===== config.mk =====
export PLATFORM = ihp-sg13g2
export DESIGN_NAME = jtag_user_dr
export DESIGN_NICKNAME = d
export VERILOG_FILES = /design/src/rtl/jtag_user_dr.sv
export SDC_FILE = /design/constraint.sdc
export NUM_CORES = 1
export LEC_CHECK = 0
export BUFFER_PORTS_ARGS = -buffer_cell sg13g2_buf_1
export CORE_ASPECT_RATIO = 0.7
export CORE_MARGIN = 30
export CORE_UTILIZATION = 55
export CTS_BUF_LIST = sg13g2_buf_4
export CTS_CLUSTER_DIAMETER = 60
export DETAILED_ROUTE_END_ITERATION = 6
export PLACE_DENSITY = 0.83
export SLEW_MARGIN = 0
export SYNTH_ARGS = -nofsm -noshare
export SYNTH_HDL_FRONTEND = slang
export SYNTH_SLANG_ARGS = --single-unit

===== constraint.sdc =====
create_clock -name jtck -period 1.1 [get_ports jtck]
set_clock_uncertainty 0.1 [all_clocks]
set_input_delay 0.11 -clock jtck [delete_from_list [all_inputs] [get_ports jtck]]
set_output_delay 0.11 -clock jtck [all_outputs]
set_load 0.01 [all_outputs]

===== src/rtl/jtag_user_dr.sv =====
// JTAG user data registers (ER1/ER2) with capture/shift/update shadows; updates land on the jtck edge sampling jupdate.
// Define JTAG_USER_DR_LENCHK_EN to reject updates whose shifted bit count differs from WIDTH.
module jtag_user_dr #(
    parameter int WIDTH = 32,
    parameter int NCHAN = 2
) (
    input  logic                   jtck,
    input  logic                   jrstn,
    input  logic                   jtdi,
    input  logic                   jshift,
    input  logic                   jupdate,
    input  logic [NCHAN-1:0]       jce,
    input  logic [NCHAN-1:0]       jrti,
    input  logic [NCHAN*WIDTH-1:0] din,
    output logic [NCHAN-1:0]       jtdo,
    output logic [NCHAN*WIDTH-1:0] dout,
    output logic [NCHAN-1:0]       upd,
    output logic [NCHAN-1:0]       rti,
    output logic [NCHAN-1:0]       lenerr
);

    // Lowest-numbered enabled channel wins when several jce bits are high.
    logic [NCHAN-1:0] ce_win;
    logic             any_cap;
    logic             upd_ok;

    assign ce_win  = jce & (~jce + NCHAN'(1));
    assign any_cap = (|jce) & ~jshift;
    assign upd_ok  = jupdate & (jce == '0);

    for (genvar i = 0; i < NCHAN; i++) begin : g_ch
        logic [WIDTH-1:0] sr_q, sr_d;
        logic [WIDTH-1:0] dout_q, dout_d;
        logic             sel_q, sel_d;
        logic             upd_q, upd_d;
        logic             jrti_q;
`ifdef JTAG_USER_DR_LENCHK_EN
        localparam int CNT_W = $clog2(WIDTH + 2);
        logic [CNT_W-1:0] cnt_q, cnt_d;
        logic             lenerr_q, lenerr_d;
`endif

        always_comb begin
            sr_d   = sr_q;
            dout_d = dout_q;
            sel_d  = sel_q;
            upd_d  = 1'b0;
`ifdef JTAG_USER_DR_LENCHK_EN
            cnt_d    = cnt_q;
            lenerr_d = lenerr_q;
`endif
            if (ce_win[i] && !jshift) begin
                sr_d  = din[i*WIDTH +: WIDTH];
                sel_d = 1'b1;
`ifdef JTAG_USER_DR_LENCHK_EN
                cnt_d = '0;
`endif
            end else if (ce_win[i]) begin
                sr_d = {jtdi, sr_q[WIDTH-1:1]};
`ifdef JTAG_USER_DR_LENCHK_EN
                if (cnt_q != CNT_W'(WIDTH + 1))
                    cnt_d = cnt_q + CNT_W'(1);
`endif
            end else begin
                if (any_cap)
                    sel_d = 1'b0;
                if (upd_ok && sel_q) begin
                    sel_d = 1'b0;
`ifdef JTAG_USER_DR_LENCHK_EN
                    if (cnt_q == CNT_W'(WIDTH)) begin
                        dout_d   = sr_q;
                        upd_d    = 1'b1;
                        lenerr_d = 1'b0;
                    end else begin
                        lenerr_d = 1'b1;
                    end
`else
                    dout_d = sr_q;
                    upd_d  = 1'b1;
`endif
                end
            end
        end

        always_ff @(posedge jtck or negedge jrstn) begin
            if (!jrstn) begin
                sr_q   <= '0;
                dout_q <= '0;
                sel_q  <= 1'b0;
                upd_q  <= 1'b0;
                jrti_q <= 1'b0;
`ifdef JTAG_USER_DR_LENCHK_EN
                cnt_q    <= '0;
                lenerr_q <= 1'b0;
`endif
            end else begin
                sr_q   <= sr_d;
                dout_q <= dout_d;
                sel_q  <= sel_d;
                upd_q  <= upd_d;
                jrti_q <= jrti[i];
`ifdef JTAG_USER_DR_LENCHK_EN
                cnt_q    <= cnt_d;
                lenerr_q <= lenerr_d;
`endif
            end
        end

        assign jtdo[i]                 = sr_q[0];
        assign dout[i*WIDTH +: WIDTH]  = dout_q;
        assign upd[i]                  = upd_q;
        // Gated by jrstn so a held jrti cannot strobe while in reset.
        assign rti[i]                  = jrti[i] & ~jrti_q & jrstn;
`ifdef JTAG_USER_DR_LENCHK_EN
        assign lenerr[i]               = lenerr_q;
`else
        assign lenerr[i]               = 1'b0;
`endif
    end

endmodule

# Word level (Yosys, flattened, before mapping)
# Index checks and enable logic that the tools add are counted.
op_classes:
  n_eq_ne: 2
  n_mux: 17
  n_bitwise: 15
  n_reduce_logical: 15
  add_sub_neg: 1
op_table:
  columns: ["cell", "count"]
  rows:
  - ["2-to-1 mux 32 bit", 4]
  - ["2-to-1 mux 1 bit", 13]
  - ["inverter 1 bit", 7]
  - ["bitwise AND 1 bit", 6]
  - ["AND reduction 3 bit", 2]
  - ["nonzero test 3 bit", 2]
  - ["logical AND 1 bit", 4]
  - ["!= test 2 x 1 -> 1 bit, second input constant", 2]
  - ["AND reduction 2 bit", 2]
  - ["nonzero test 2 bit", 2]
  - ["adder 2 x 1 -> 2 bit, second input constant", 1]
  - ["bitwise AND 2 bit", 1]
  - ["logical NOT 2 bit", 1]
  - ["inverter 2 bit", 1]
  - ["OR reduction 2 bit", 1]
  - ["logical NOT 1 bit", 1]
totals:
  inputBits: 73
  regBits: 134
  output_inout_bits: 72
  wordCells: 60

# Logic depth before layout (Yosys ltp)
# Gate-level depths: netlist (run 1).
logic_depth:
  depth_word: 6
  mapped_depth: 6
  ltp_nobuf: 3

# Worst setup path before layout (run 1)
# No wires, ideal clock.
synth_timing:
  path_type: "input to register"
  startpoint: "input port jce[0]"
  endpoint: "register g_ch[1].dout_q[10]"
  cell_stages: 6
  t_arrival_ns: 0.642
  setup_slack_ns: 0.240
  path_buffers: 3
  setup_ns: 0.118
  required_ns: 0.882
  cell_sequence: "buf_8 nor2b_2 nand3b_1 buf_4 buf_16 mux2_1"
synth_between:
  elab_chain_cells: 6
  elab_cells_between_ends: 10
  cone_classes: "add/sub (1); bitwise (5); reduce/logical (4)"
synth_rtl:
  columns: ["element", "line_no", "rtl"]
  rows:
  - ["from (decl)", "12", "input logic [NCHAN-1:0] jce,"]
  - ["inverter 2 bit", "27", "assign ce_win = jce & (~jce + NCHAN'(1));"]
  - ["adder 2 x 1 -> 2 bit", "27", null]
  - ["bitwise AND 2 bit", "27", null]
  - ["logical AND 1 bit", "52", "if (ce_win[i] && !jshift) begin"]
  - ["inverter 1 bit (no source line)", null, null]
  - ["AND reduction 3 bit (no source line) *", null, null]
  - ["to (signal assigned)", "98", "dout_q <= dout_d;"]
  - ["to (decl)", "33", "logic [WIDTH-1:0] dout_q, dout_d;"]
# Every way passes the cells marked *; elsewhere a longest branch is shown, timed or not.
# A chain may end at the register's enable or synchronous reset.

# Worst setup path in the final report (run 1)
layout_timing:
  startpoint: "input port jce[1]"
  endpoint: "register g_ch[1].sr_q[28]"
layout_between:
  elab_chain_cells: 5
  elab_cells_between_ends: 6
  cone_classes: "add/sub (1); mux (1); bitwise (2); reduce/logical (2)"
layout_rtl:
  columns: ["element", "line_no", "rtl"]
  rows:
  - ["inverter 2 bit", "27", null]
  - ["adder 2 x 1 -> 2 bit", "27", null]
  - ["bitwise AND 2 bit *", "27", null]
  - ["logical AND 1 bit", "52", null]
  - ["2-to-1 mux 32 bit or nonzero test 2 bit (tied branches)", null, null]
  - ["to (signal assigned)", "97", "sr_q <= sr_d;"]
  - ["to (decl)", "32", "logic [WIDTH-1:0] sr_q, sr_d;"]
# Marks and branches as above.

==> metrics, run 1 <==
design area=roughly 14000 µm²; P_leak=between 400 and 500 nW; Die W=between 200 and 250 µm; maximum vdd drop=about 12000 µV; r2r startpoint=g_ch[1].sel_q; flops & latches, synth=134; switching power total=~2.8 mW; Final HPWL DP=between 15000 and 20000 µm; class of the worst hold path=in -> reg; placed cell area=~12000 µm²; DR WL Metal4=~520 µm; Cell Rows=30; Metal2 Routed Length=14800 µm; CP Class=in -> reg; RSZ-0062 raised after global routing=no; vias in the first global route=about 5.2k; Net Sw Frac=between 20% and 30%; worst hold slack=around 0.051 ns; CTS Buffer Depth=3; drc violations=0; Worst-path clk slew=approximately 0.04 ns; WL Metal3=10100 µm; DP Worst Slack=-0.123 ns; number of fill cells=about 750; pins over their fanout limit=1; sequential power share=62.8%; antenna violations before repair=0; # clock sinks=between 100 and 150; final hold viol count=0; Final Critical Period=~1.1 ns; Worst-Margin Slew=about 0.24 ns; Initial Util=about 57%; Clk Latency, worst-skew pair=0.38 ns; final setup vio count=1; CP Launch Point=jce[1]; Routed WL per cell=roughly 30 µm; DRT antenna net count=0; ANT cells=0; Setup TNS=-0.00894 ns; dpl cells=between 700 and 800; total CTS buffers=49; Seq/Total Area, Yosys=roughly three fifths; All-Layer GR Usage=8.49%; Die Height=approximately 180 µm; worst hold start=jce[0]; routability cong.=between 0.5 and 0.6; kind of end point of the critical path=flop; Avg Cell Area, Syn=roughly 21 µm²; status=complete, but fails checks; max-slew violation count=0; Detailed Routing Iterations Pass 1=5; Vias/cell=5.86; Required @ worst endpoint=1.24 ns; Root Buffer=buf_4; Logic pwr share=between 10% and 20%; normalized max-slew margin=about nine tenths; clock power share=between 20% and 30%; PnR worst setup slack=-0.00894 ns; failing checks=max-fanout violations, negative setup slack; area delta synth->final=31.8%; WP data arrival=about 1.3 ns; Reg2Reg Setup Slack=~0.13 ns; # nets final=around 920; DRT Wirelength=~25000 µm; CTS H-Tree Depth=5; Syn Inst Count=just over 500; non-filler cells, final=approximately 850; # Taps=0; largest fanout on the critical path=8; Post-Syn Area=between 10000 and 15000 µm²; Warnings, synthesis=1; CTS tree=built; period utilization=101%; Max Cap Viol=0; Int Pwr=10.8 mW; PortBufs=roughly 140; most common cell after layout, fill and taps aside=buf_1; I/O pin count=~150; via count=about 5k; library cells used by synthesis=19; GRT Residual Overflow=0; global-route wire length before repair=38600 µm; most frequent cells in the layout=buf_1 (198), dfrbpq_1 (134), a21oi_1 (130); DIE AREA=approximately 40000 µm²; pin count of the biggest net entering global routing=17; share of layout cells above drive strength 1=11.0%; DR iter-0 viols=~270; Core Footprint=approximately 19000 µm²; Setup crit start kind=primary input; Fmax=between 900 and 1000 MHz; pwr dens=963 nW/µm²
-- flip-flops by register name, summed over array words and instances, names as in the netlist --
register and count:
g_ch.dout_q 64, g_ch.sr_q 64, g_ch.jrti_q 2, g_ch.sel_q 2, g_ch.upd_q 2
-- worst max-delay path: stages --
cell and delay, ns:
dlygate4sd3_1 0.38, buf_1 0.14, nor2b_1 0.16, buf_8 0.12
buf_1 0.07, buf_2 0.12, nor2_1 0.07, a21oi_1 0.08
-- cells by family (layout without fill, tap and decap cells) --
family | Yosys count | after routing | synth area share (%)
simple gates | 139 | 139 | 10.7
flops | 134 | 134 | 61.2
compound gates | 130 | 130 | 11.0
mux | 65 | 65 | 11.0
buf+inv | 48 | 376 | 5.96
other cells | 1 | 2 | 0.0677
-- routing by layer --
metal   up-vias  global-route usage, %  part of all wire [%]
Metal4        0                      0                   2.0
Metal2     2317                   22.9                    58
Metal3      127                   12.2                    40
Metal1     2510                      -                     -
Metal5        -                      0                     0
-- worst paths after layout --
kind	cells after the start	endpoint
max	8	g_ch[1].sr_q[28]
min	3	g_ch[0].sr_q[18]
max reg2reg	3	g_ch[1].sel_q
min reg2reg	2	g_ch[0].sr_q[4]
max in group asynchronous	3	g_ch[1].sr_q[18]
min in group asynchronous	3	g_ch[0].sr_q[31]
-- layout make-up --
type / count / area, µm² / share of cell area [%]
clock buffer: 49 / 711 / 5.03
clock inverter: 6 / 32.7 / 0.231
inverter: 5 / 27.2 / 0.193
multi-input combinational: 334 / 3510 / 24.8
sequential: 134 / 6560 / 46.4
tie: 2 / 14.5 / 0.103
timing repair buffer: 316 / 3270 / 23.2
-- what timing repair did --
item,4_1_cts,5_1_grt
hold buffers,75,0
gates resized for setup,0,1
hold endpoints to repair,70,0
setup buffers,0,0
endpoints found under the setup margin,0,1
-- power groups by stage --
stage               logic, mW  registers, mW  clock network (mW)
floorplan               0.867           8.63                   0
global placement         1.94           8.54                   0
detailed placement       2.01           8.59                   0
CTS                      2.18           8.54                2.90
global route             2.39           8.67                3.15
finish                   2.17           8.56                2.90
-- per-stage QoR --
step / util (%) / total power, mW
6_report: 74.8 / 13.6
5_1_grt: 74.8 / 14.2
4_1_cts: 74.8 / 13.6
3_5_place_dp: 64.4 / 10.6
3_3_place_gp: 64.3 / 10.5
2_1_floorplan: - / 9.50
-- synth_stat cells --
| cell type | instances | area share, % |
|---|---|---|
| buf_2 | 22 | 1.9 |
| nor3_1 | 1 | 0.085 |
| buf_4 | 2 | 0.27 |
| nand2_1 | 1 | 0.068 |
| inv_1 | 5 | 0.25 |
| buf_8 | 1 | 0.22 |
| nand2b_1 | 1 | 0.085 |
| tielo | 1 | 0.068 |
| nand3b_1 | 2 | 0.24 |
| nor2b_1 | 2 | 0.17 |
| buf_1 | 12 | 0.81 |
| and2_1 | 63 | 5.3 |
| mux2_1 | 65 | 11 |
| nor2_1 | 67 | 4.5 |
| dfrbpq_1 | 134 | 61 |
| buf_16 | 6 | 2.5 |
| and3_1 | 1 | 0.12 |
| a21oi_1 | 130 | 11 |
| nor2b_2 | 1 | 0.12 |
Note: power is estimated with default switching activity, not from simulation.
==> run 2: changes to the inputs <==
PLACE_DENSITY = unset   (was 0.83)
PLACE_DENSITY_LB_ADDON = 0.05   (was unset)
SETUP_SLACK_MARGIN = 0.15   (was unset)
SLEW_MARGIN = unset   (was 0)
==> metrics, run 2 (same netlist as run 1, synthesis figures left out) <==
vias in the first global route=5225 (was 5217); # clock sinks=134 (unchanged); Metal3 GRT Util=13.0% (was 12.2%); max-slew violation count=0 (unchanged); Metal2 Routed Length=13400 µm (was 14800 µm); drc violations=0 (unchanged); CTS H-Tree Depth=5 (unchanged); GRT Residual Overflow=0 (unchanged); RSZ-0062 raised after global routing=yes (was no); Final Critical Period=0.988 ns (was 1.11 ns); Root Buffer=buf_4 (unchanged); Final HPWL DP=18000 µm (was 18500 µm); DIE AREA=40100 µm² (unchanged); DR iter-0 viols=165 (was 266); Reg2Reg Depth=4 (was 3); failing checks=max-fanout violations (was max-fanout violations, negative setup slack); CTS Buffer Depth=3 (unchanged); P_leak=420 nW (about the same); largest fanout on the critical path=1 (was 8); Metal4 GRT Util=0% (unchanged); Core Footprint=18900 µm² (unchanged); final hold viol count=0 (unchanged); ANT cells=0 (unchanged); CTS tree=built (unchanged); class of the worst hold path=in -> reg (unchanged); FF-to-FF End=g_ch[1].dout_q[13] (was g_ch[1].sel_q); final setup vio count=0 (was 1); area delta synth->final=33.3% (was 31.8%); CP Capture Point=rti[1] (was g_ch[1].sr_q[28]); Initial Util=56.8% (unchanged); All-Layer GR Usage=8.20% (was 8.49%); design area=14300 µm² (was 14100 µm²); pins over their fanout limit=1 (unchanged); GRT Max-Usage Layer=Metal2 (unchanged); Reg2Reg Setup Slack=0.19 ns (was 0.13 ns); global-route wire length before repair=37200 µm (was 38600 µm); most common cell after layout, fill and taps aside=buf_1 (unchanged); pin count of the biggest net entering global routing=17 (unchanged); non-filler cells, final=837 (was 846); Clk Latency, worst-skew pair=0.38 ns (about the same); most frequent cells in the layout=buf_1 (153), a21oi_1 (130), dfrbpq_1 (122) (was buf_1 (198), dfrbpq_1 (134), a21oi_1 (130)); Metal2 Use GR=20.6% (was 22.9%); Die W=227 µm (unchanged); DR WL Metal4=391 µm (was 522 µm); total CTS buffers=49 (unchanged); normalized max-slew margin=90.2% (was 90.5%); DRT antenna net count=0 (unchanged); CP Class=reg -> out (was in -> reg); Required @ worst endpoint=0.89 ns (was 1.24 ns); WL Metal3=10400 µm (was 10100 µm); Max Cap Viol=0 (unchanged); pwr dens=962 nW/µm² (was 963 nW/µm²); fin util=75.7% (was 74.8%); Vias/cell=5.64 (was 5.86); antenna violations before repair=0 (unchanged); kind of end point of the critical path=primary output (was flop); Cell Rows=30 (unchanged); worst hold slack=0.0164 ns (was 0.0514 ns); Worst-path clk slew=0.04 ns (about the same); Routed WL per cell=28.9 µm (was 30.1 µm); WP data arrival=0.78 ns (was 1.25 ns); placed cell area=12200 µm² (about the same); r2r startpoint=g_ch[1].sel_q (unchanged); Setup TNS=0 ns (was -0.00894 ns); Die Height=177 µm (unchanged); PortBufs=142 (unchanged); dpl cells=708 (was 716); # Taps=0 (unchanged); CP Launch Point=g_ch[1].jrti_q (was jce[1]); top flop regs=g_ch.dout_q x64, g_ch.sr_q x64 (unchanged); via count=4721 (was 4954); Detailed Routing Iterations Pass 1=4 (was 5); Fmax=1010 MHz (was 902 MHz); DRT Wirelength=24200 µm (was 25500 µm); routability cong.=0.538 (was 0.547); Worst-Margin Slew=0.245 ns (was 0.238 ns); period utilization=89.9% (was 101%); I/O pin count=145 (unchanged); Setup crit start kind=flop (was primary input); maximum vdd drop=11200 µV (was 11800 µV); # nets final=906 (was 915); status=complete, but fails checks (unchanged); share of layout cells above drive strength 1=17.3% (was 11.0%)
run 2: area by class of cell:
| type | count | area, µm² |
|---|---|---|
| inverter | 5 | 29.0 |
| sequential | 134 | 6590 |
| clock buffer | 49 | 711 |
| fill | 746 | 4600 |
| multi-input combinational | 334 | 3510 |
| timing repair buffer | 307 | 3400 |
| tie | 2 | 14.5 |
| clock inverter | 6 | 32.7 |
run 2: repair_timing:
item,in CTS,in global routing
setup endpoints to repair,1,58
endpoints found under the hold margin,70,0
gates resized for setup,2,56
pin swaps,1,1
setup buffers,0,1
hold buffers,73,0
run 2: metal layers:
| layer | part of all wire [%] | vias up |
|---|---|---|
| Metal1 | - | 2497 |
| Metal2 | 55 | 2155 |
| Metal3 | 43 | 69 |
| Metal4 | 1.6 | 0 |
| Metal5 | 0 | - |
run 2: worst min path at each step:
stage	startpoint	slack, ns	depth (start not counted)	to
2_1_floorplan	jrti[0]	0.04	0	g_ch[0].jrti_q
3_3_place_gp	jrti[1]	0.10	1	g_ch[1].jrti_q
3_5_place_dp	jrti[1]	0.11	1	g_ch[1].jrti_q
4_1_cts	jce[1]	0.0008	5	g_ch[1].sr_q[2]
5_1_grt	jce[1]	0.003	5	g_ch[1].sr_q[31]
6_report	jshift	0.02	5	g_ch[0].sr_q[16]
run 2: critical path, cell delays in order (launching register included):
cell and delay, ns:
dfrbpq_1 0.17, inv_2 0.03, and3_1 0.11, buf_2 0.09
run 2: through the flow:
stage | power (mW) | setup slack, ns
floorplan | 9.50 | 0.240
global placement | 10.5 | 0.0672
detailed placement | 10.6 | 0.0434
CTS | 13.6 | 0.0973
global route | 14.3 | 0.0334
finish | 13.8 | 0.112
run 2: power by group:
part | total, mW | internal (mW) | switching, mW
Sequential | 8.56 | 8.09 | 0.478
Clock | 2.92 | 1.64 | 1.28
Combinational | 2.27 | 1.26 | 1.01
Total | 13.8 | 11.0 | 2.76
==> run 3: changes to the inputs <==
CORE_MARGIN = 20   (was 30)
SLEW_MARGIN = 15   (was unset)
clock period = 0.97 ns   (was 1.1 ns; I/O delays follow)
==> metrics, run 3 (same netlist as run 1, synthesis figures left out) <==
All-Layer GR Usage=10.3% (was 8.20%); total CTS buffers=49 (unchanged); DR WL Metal4=811 µm (was 391 µm); Routed WL per cell=28.3 µm (was 28.9 µm); GRT Residual Overflow=0 (unchanged); dpl cells=718 (was 708); DRT antenna net count=0 (unchanged); number of fill cells=604 (was 746); status=complete, but fails checks (unchanged); CTS Buffer Depth=3 (unchanged); routability cong.=0.523 (was 0.538); DP Worst Slack=-0.0501 ns (was 0.0434 ns); non-filler cells, final=909 (was 837); Final HPWL DP=16700 µm (was 18000 µm); # clock sinks=134 (unchanged); ANT cells=0 (unchanged); antenna violations before repair=0 (unchanged); largest fanout on the critical path=1 (unchanged); normalized max-slew margin=90.7% (was 90.2%); Final Critical Period=0.969 ns; # Taps=0 (unchanged); Initial Util=56.8% (unchanged); max-slew violation count=0 (unchanged); Core Footprint=18900 µm² (unchanged); PortBufs=142 (unchanged); PnR worst setup slack=0.000925 ns (was 0.112 ns); Required @ worst endpoint=0.77 ns (was 0.89 ns); I/O pin count=145 (unchanged); top flop regs=g_ch.dout_q x64, g_ch.sr_q x64 (unchanged); Clk Latency, worst-skew pair=0.38 ns (about the same); pin count of the biggest net entering global routing=17 (unchanged); maximum vdd drop=12200 µV (was 11200 µV); class of the worst hold path=in -> reg (unchanged); Multi-input gate area=3520 µm² (was 3510 µm²); total area of sequential cells=6630 µm² (was 6590 µm²); r2r startpoint=g_ch[1].sel_q (unchanged); WHS Path Cells=5 (unchanged); Root Buffer=buf_4 (unchanged); Fmax=1030 MHz; worst hold slack=0.0217 ns (was 0.0164 ns); kind of end point of the critical path=primary output (unchanged); WP data arrival=0.77 ns (was 0.78 ns); pwr dens=1080 nW/µm² (was 962 nW/µm²); Reg2Reg Depth=4 (unchanged); Setup crit start kind=flop (unchanged); pins over their fanout limit=1 (unchanged); Reg2Reg Setup Slack=0.05 ns (was 0.19 ns); global-route wire length before repair=38000 µm (was 37200 µm); Cell Rows=30 (unchanged); RSZ-0062 raised after global routing=yes (unchanged); period utilization=99.9%; CP Class=reg -> out (unchanged); # nets final=978 (was 906); final setup vio count=0 (unchanged); via count=5097 (was 4721); DRT Wirelength=25700 µm (was 24200 µm); failing checks=max-fanout violations (unchanged); Metal2 Routed Length=14100 µm (was 13400 µm); share of layout cells above drive strength 1=23.9% (was 17.3%); P_leak=367 nW (was 420 nW); Die Height=157 µm (was 177 µm); CTS tree=built (unchanged); vias in the first global route=5375 (was 5225); most frequent cells in the layout=buf_1 (179), a21oi_1 (130), dfrbpq_1 (96) (was buf_1 (153), a21oi_1 (130), dfrbpq_1 (122)); Worst-Margin Slew=0.234 ns (was 0.245 ns); drc violations=0 (unchanged); FF-to-FF End=g_ch[1].dout_q[19] (was g_ch[1].dout_q[13]); final hold viol count=0 (unchanged); Worst Hold Path EP=g_ch[0].sel_q (was g_ch[0].sr_q[16]); WL Metal3=10700 µm (was 10400 µm); Vias/cell=5.61 (was 5.64); most common cell after layout, fill and taps aside=buf_1 (unchanged); worst hold start=jce[0] (was jshift); area delta synth->final=47.5% (was 33.3%); Max Cap Viol=0 (unchanged); Worst-path clk slew=0.04 ns (about the same); DIE AREA=32400 µm² (was 40100 µm²); Detailed Routing Iterations Pass 1=4 (unchanged); Die W=207 µm (was 227 µm); CTS H-Tree Depth=5 (unchanged); DR iter-0 viols=234 (was 165)
[run 3: through the flow]
step	TNS, ns	power (mW)	utilization (%)	area, µm²
2_1_floorplan	0	10.8	-	10700
3_3_place_gp	-0.585	11.9	65.5	12400
3_5_place_dp	-0.568	12.0	65.5	12400
4_1_cts	-0.0110	16.5	81.7	15400
5_1_grt	-0.0677	17.8	83.7	15800
6_report	0	17.1	83.7	15800
[run 3: final cells by class]
| type | count | area share (%) |
|---|---|---|
| multi-input combinational | 334 | 22.2 |
| timing repair buffer | 379 | 30.8 |
| tie | 2 | 0.0918 |
| clock buffer | 49 | 4.50 |
| inverter | 5 | 0.195 |
| clock inverter | 6 | 0.207 |
| sequential | 134 | 41.9 |
[run 3: worst max path at each step]
stage / from / endpoint / slack (ns)
6_report: g_ch[1].jrti_q / rti[1] / 0.0009
3_5_place_dp: jshift / g_ch[1].sr_q[27] / -0.05
5_1_grt: g_ch[1].jrti_q / rti[1] / -0.06
3_3_place_gp: jshift / g_ch[1].sr_q[17] / -0.04
4_1_cts: g_ch[1].jrti_q / rti[1] / -0.01
2_1_floorplan: jce[0] / g_ch[1].dout_q[10] / 0.12
[run 3: worst max-delay path, stage by stage, from the launching register on]
cell,delay [ns]
dfrbpq_1,0.17
inv_1,0.03
and3_1,0.11
buf_2,0.09
[run 3: timing repair]
item | in CTS | in global routing
setup endpoints to repair | 129 | 232
pin swaps | 2 | 0
setup buffers | 49 | 12
hold endpoints to repair | 77 | 7
hold buffers | 74 | 2
resized for setup | 134 | 38
[run 3: routing by layer]
layer	track usage (%)	vias up	part of all wire (%)
Metal5	0	-	0.22
Metal4	0.211	2	3.2
Metal1	-	2640	-
Metal3	15.7	122	42
Metal2	26.7	2333	55
[run 3: power by group]
part	total [mW]	switching, mW	internal (mW)
clock network	3.36	1.50	1.86
registers	9.92	0.667	9.25
logic	3.85	1.32	2.53
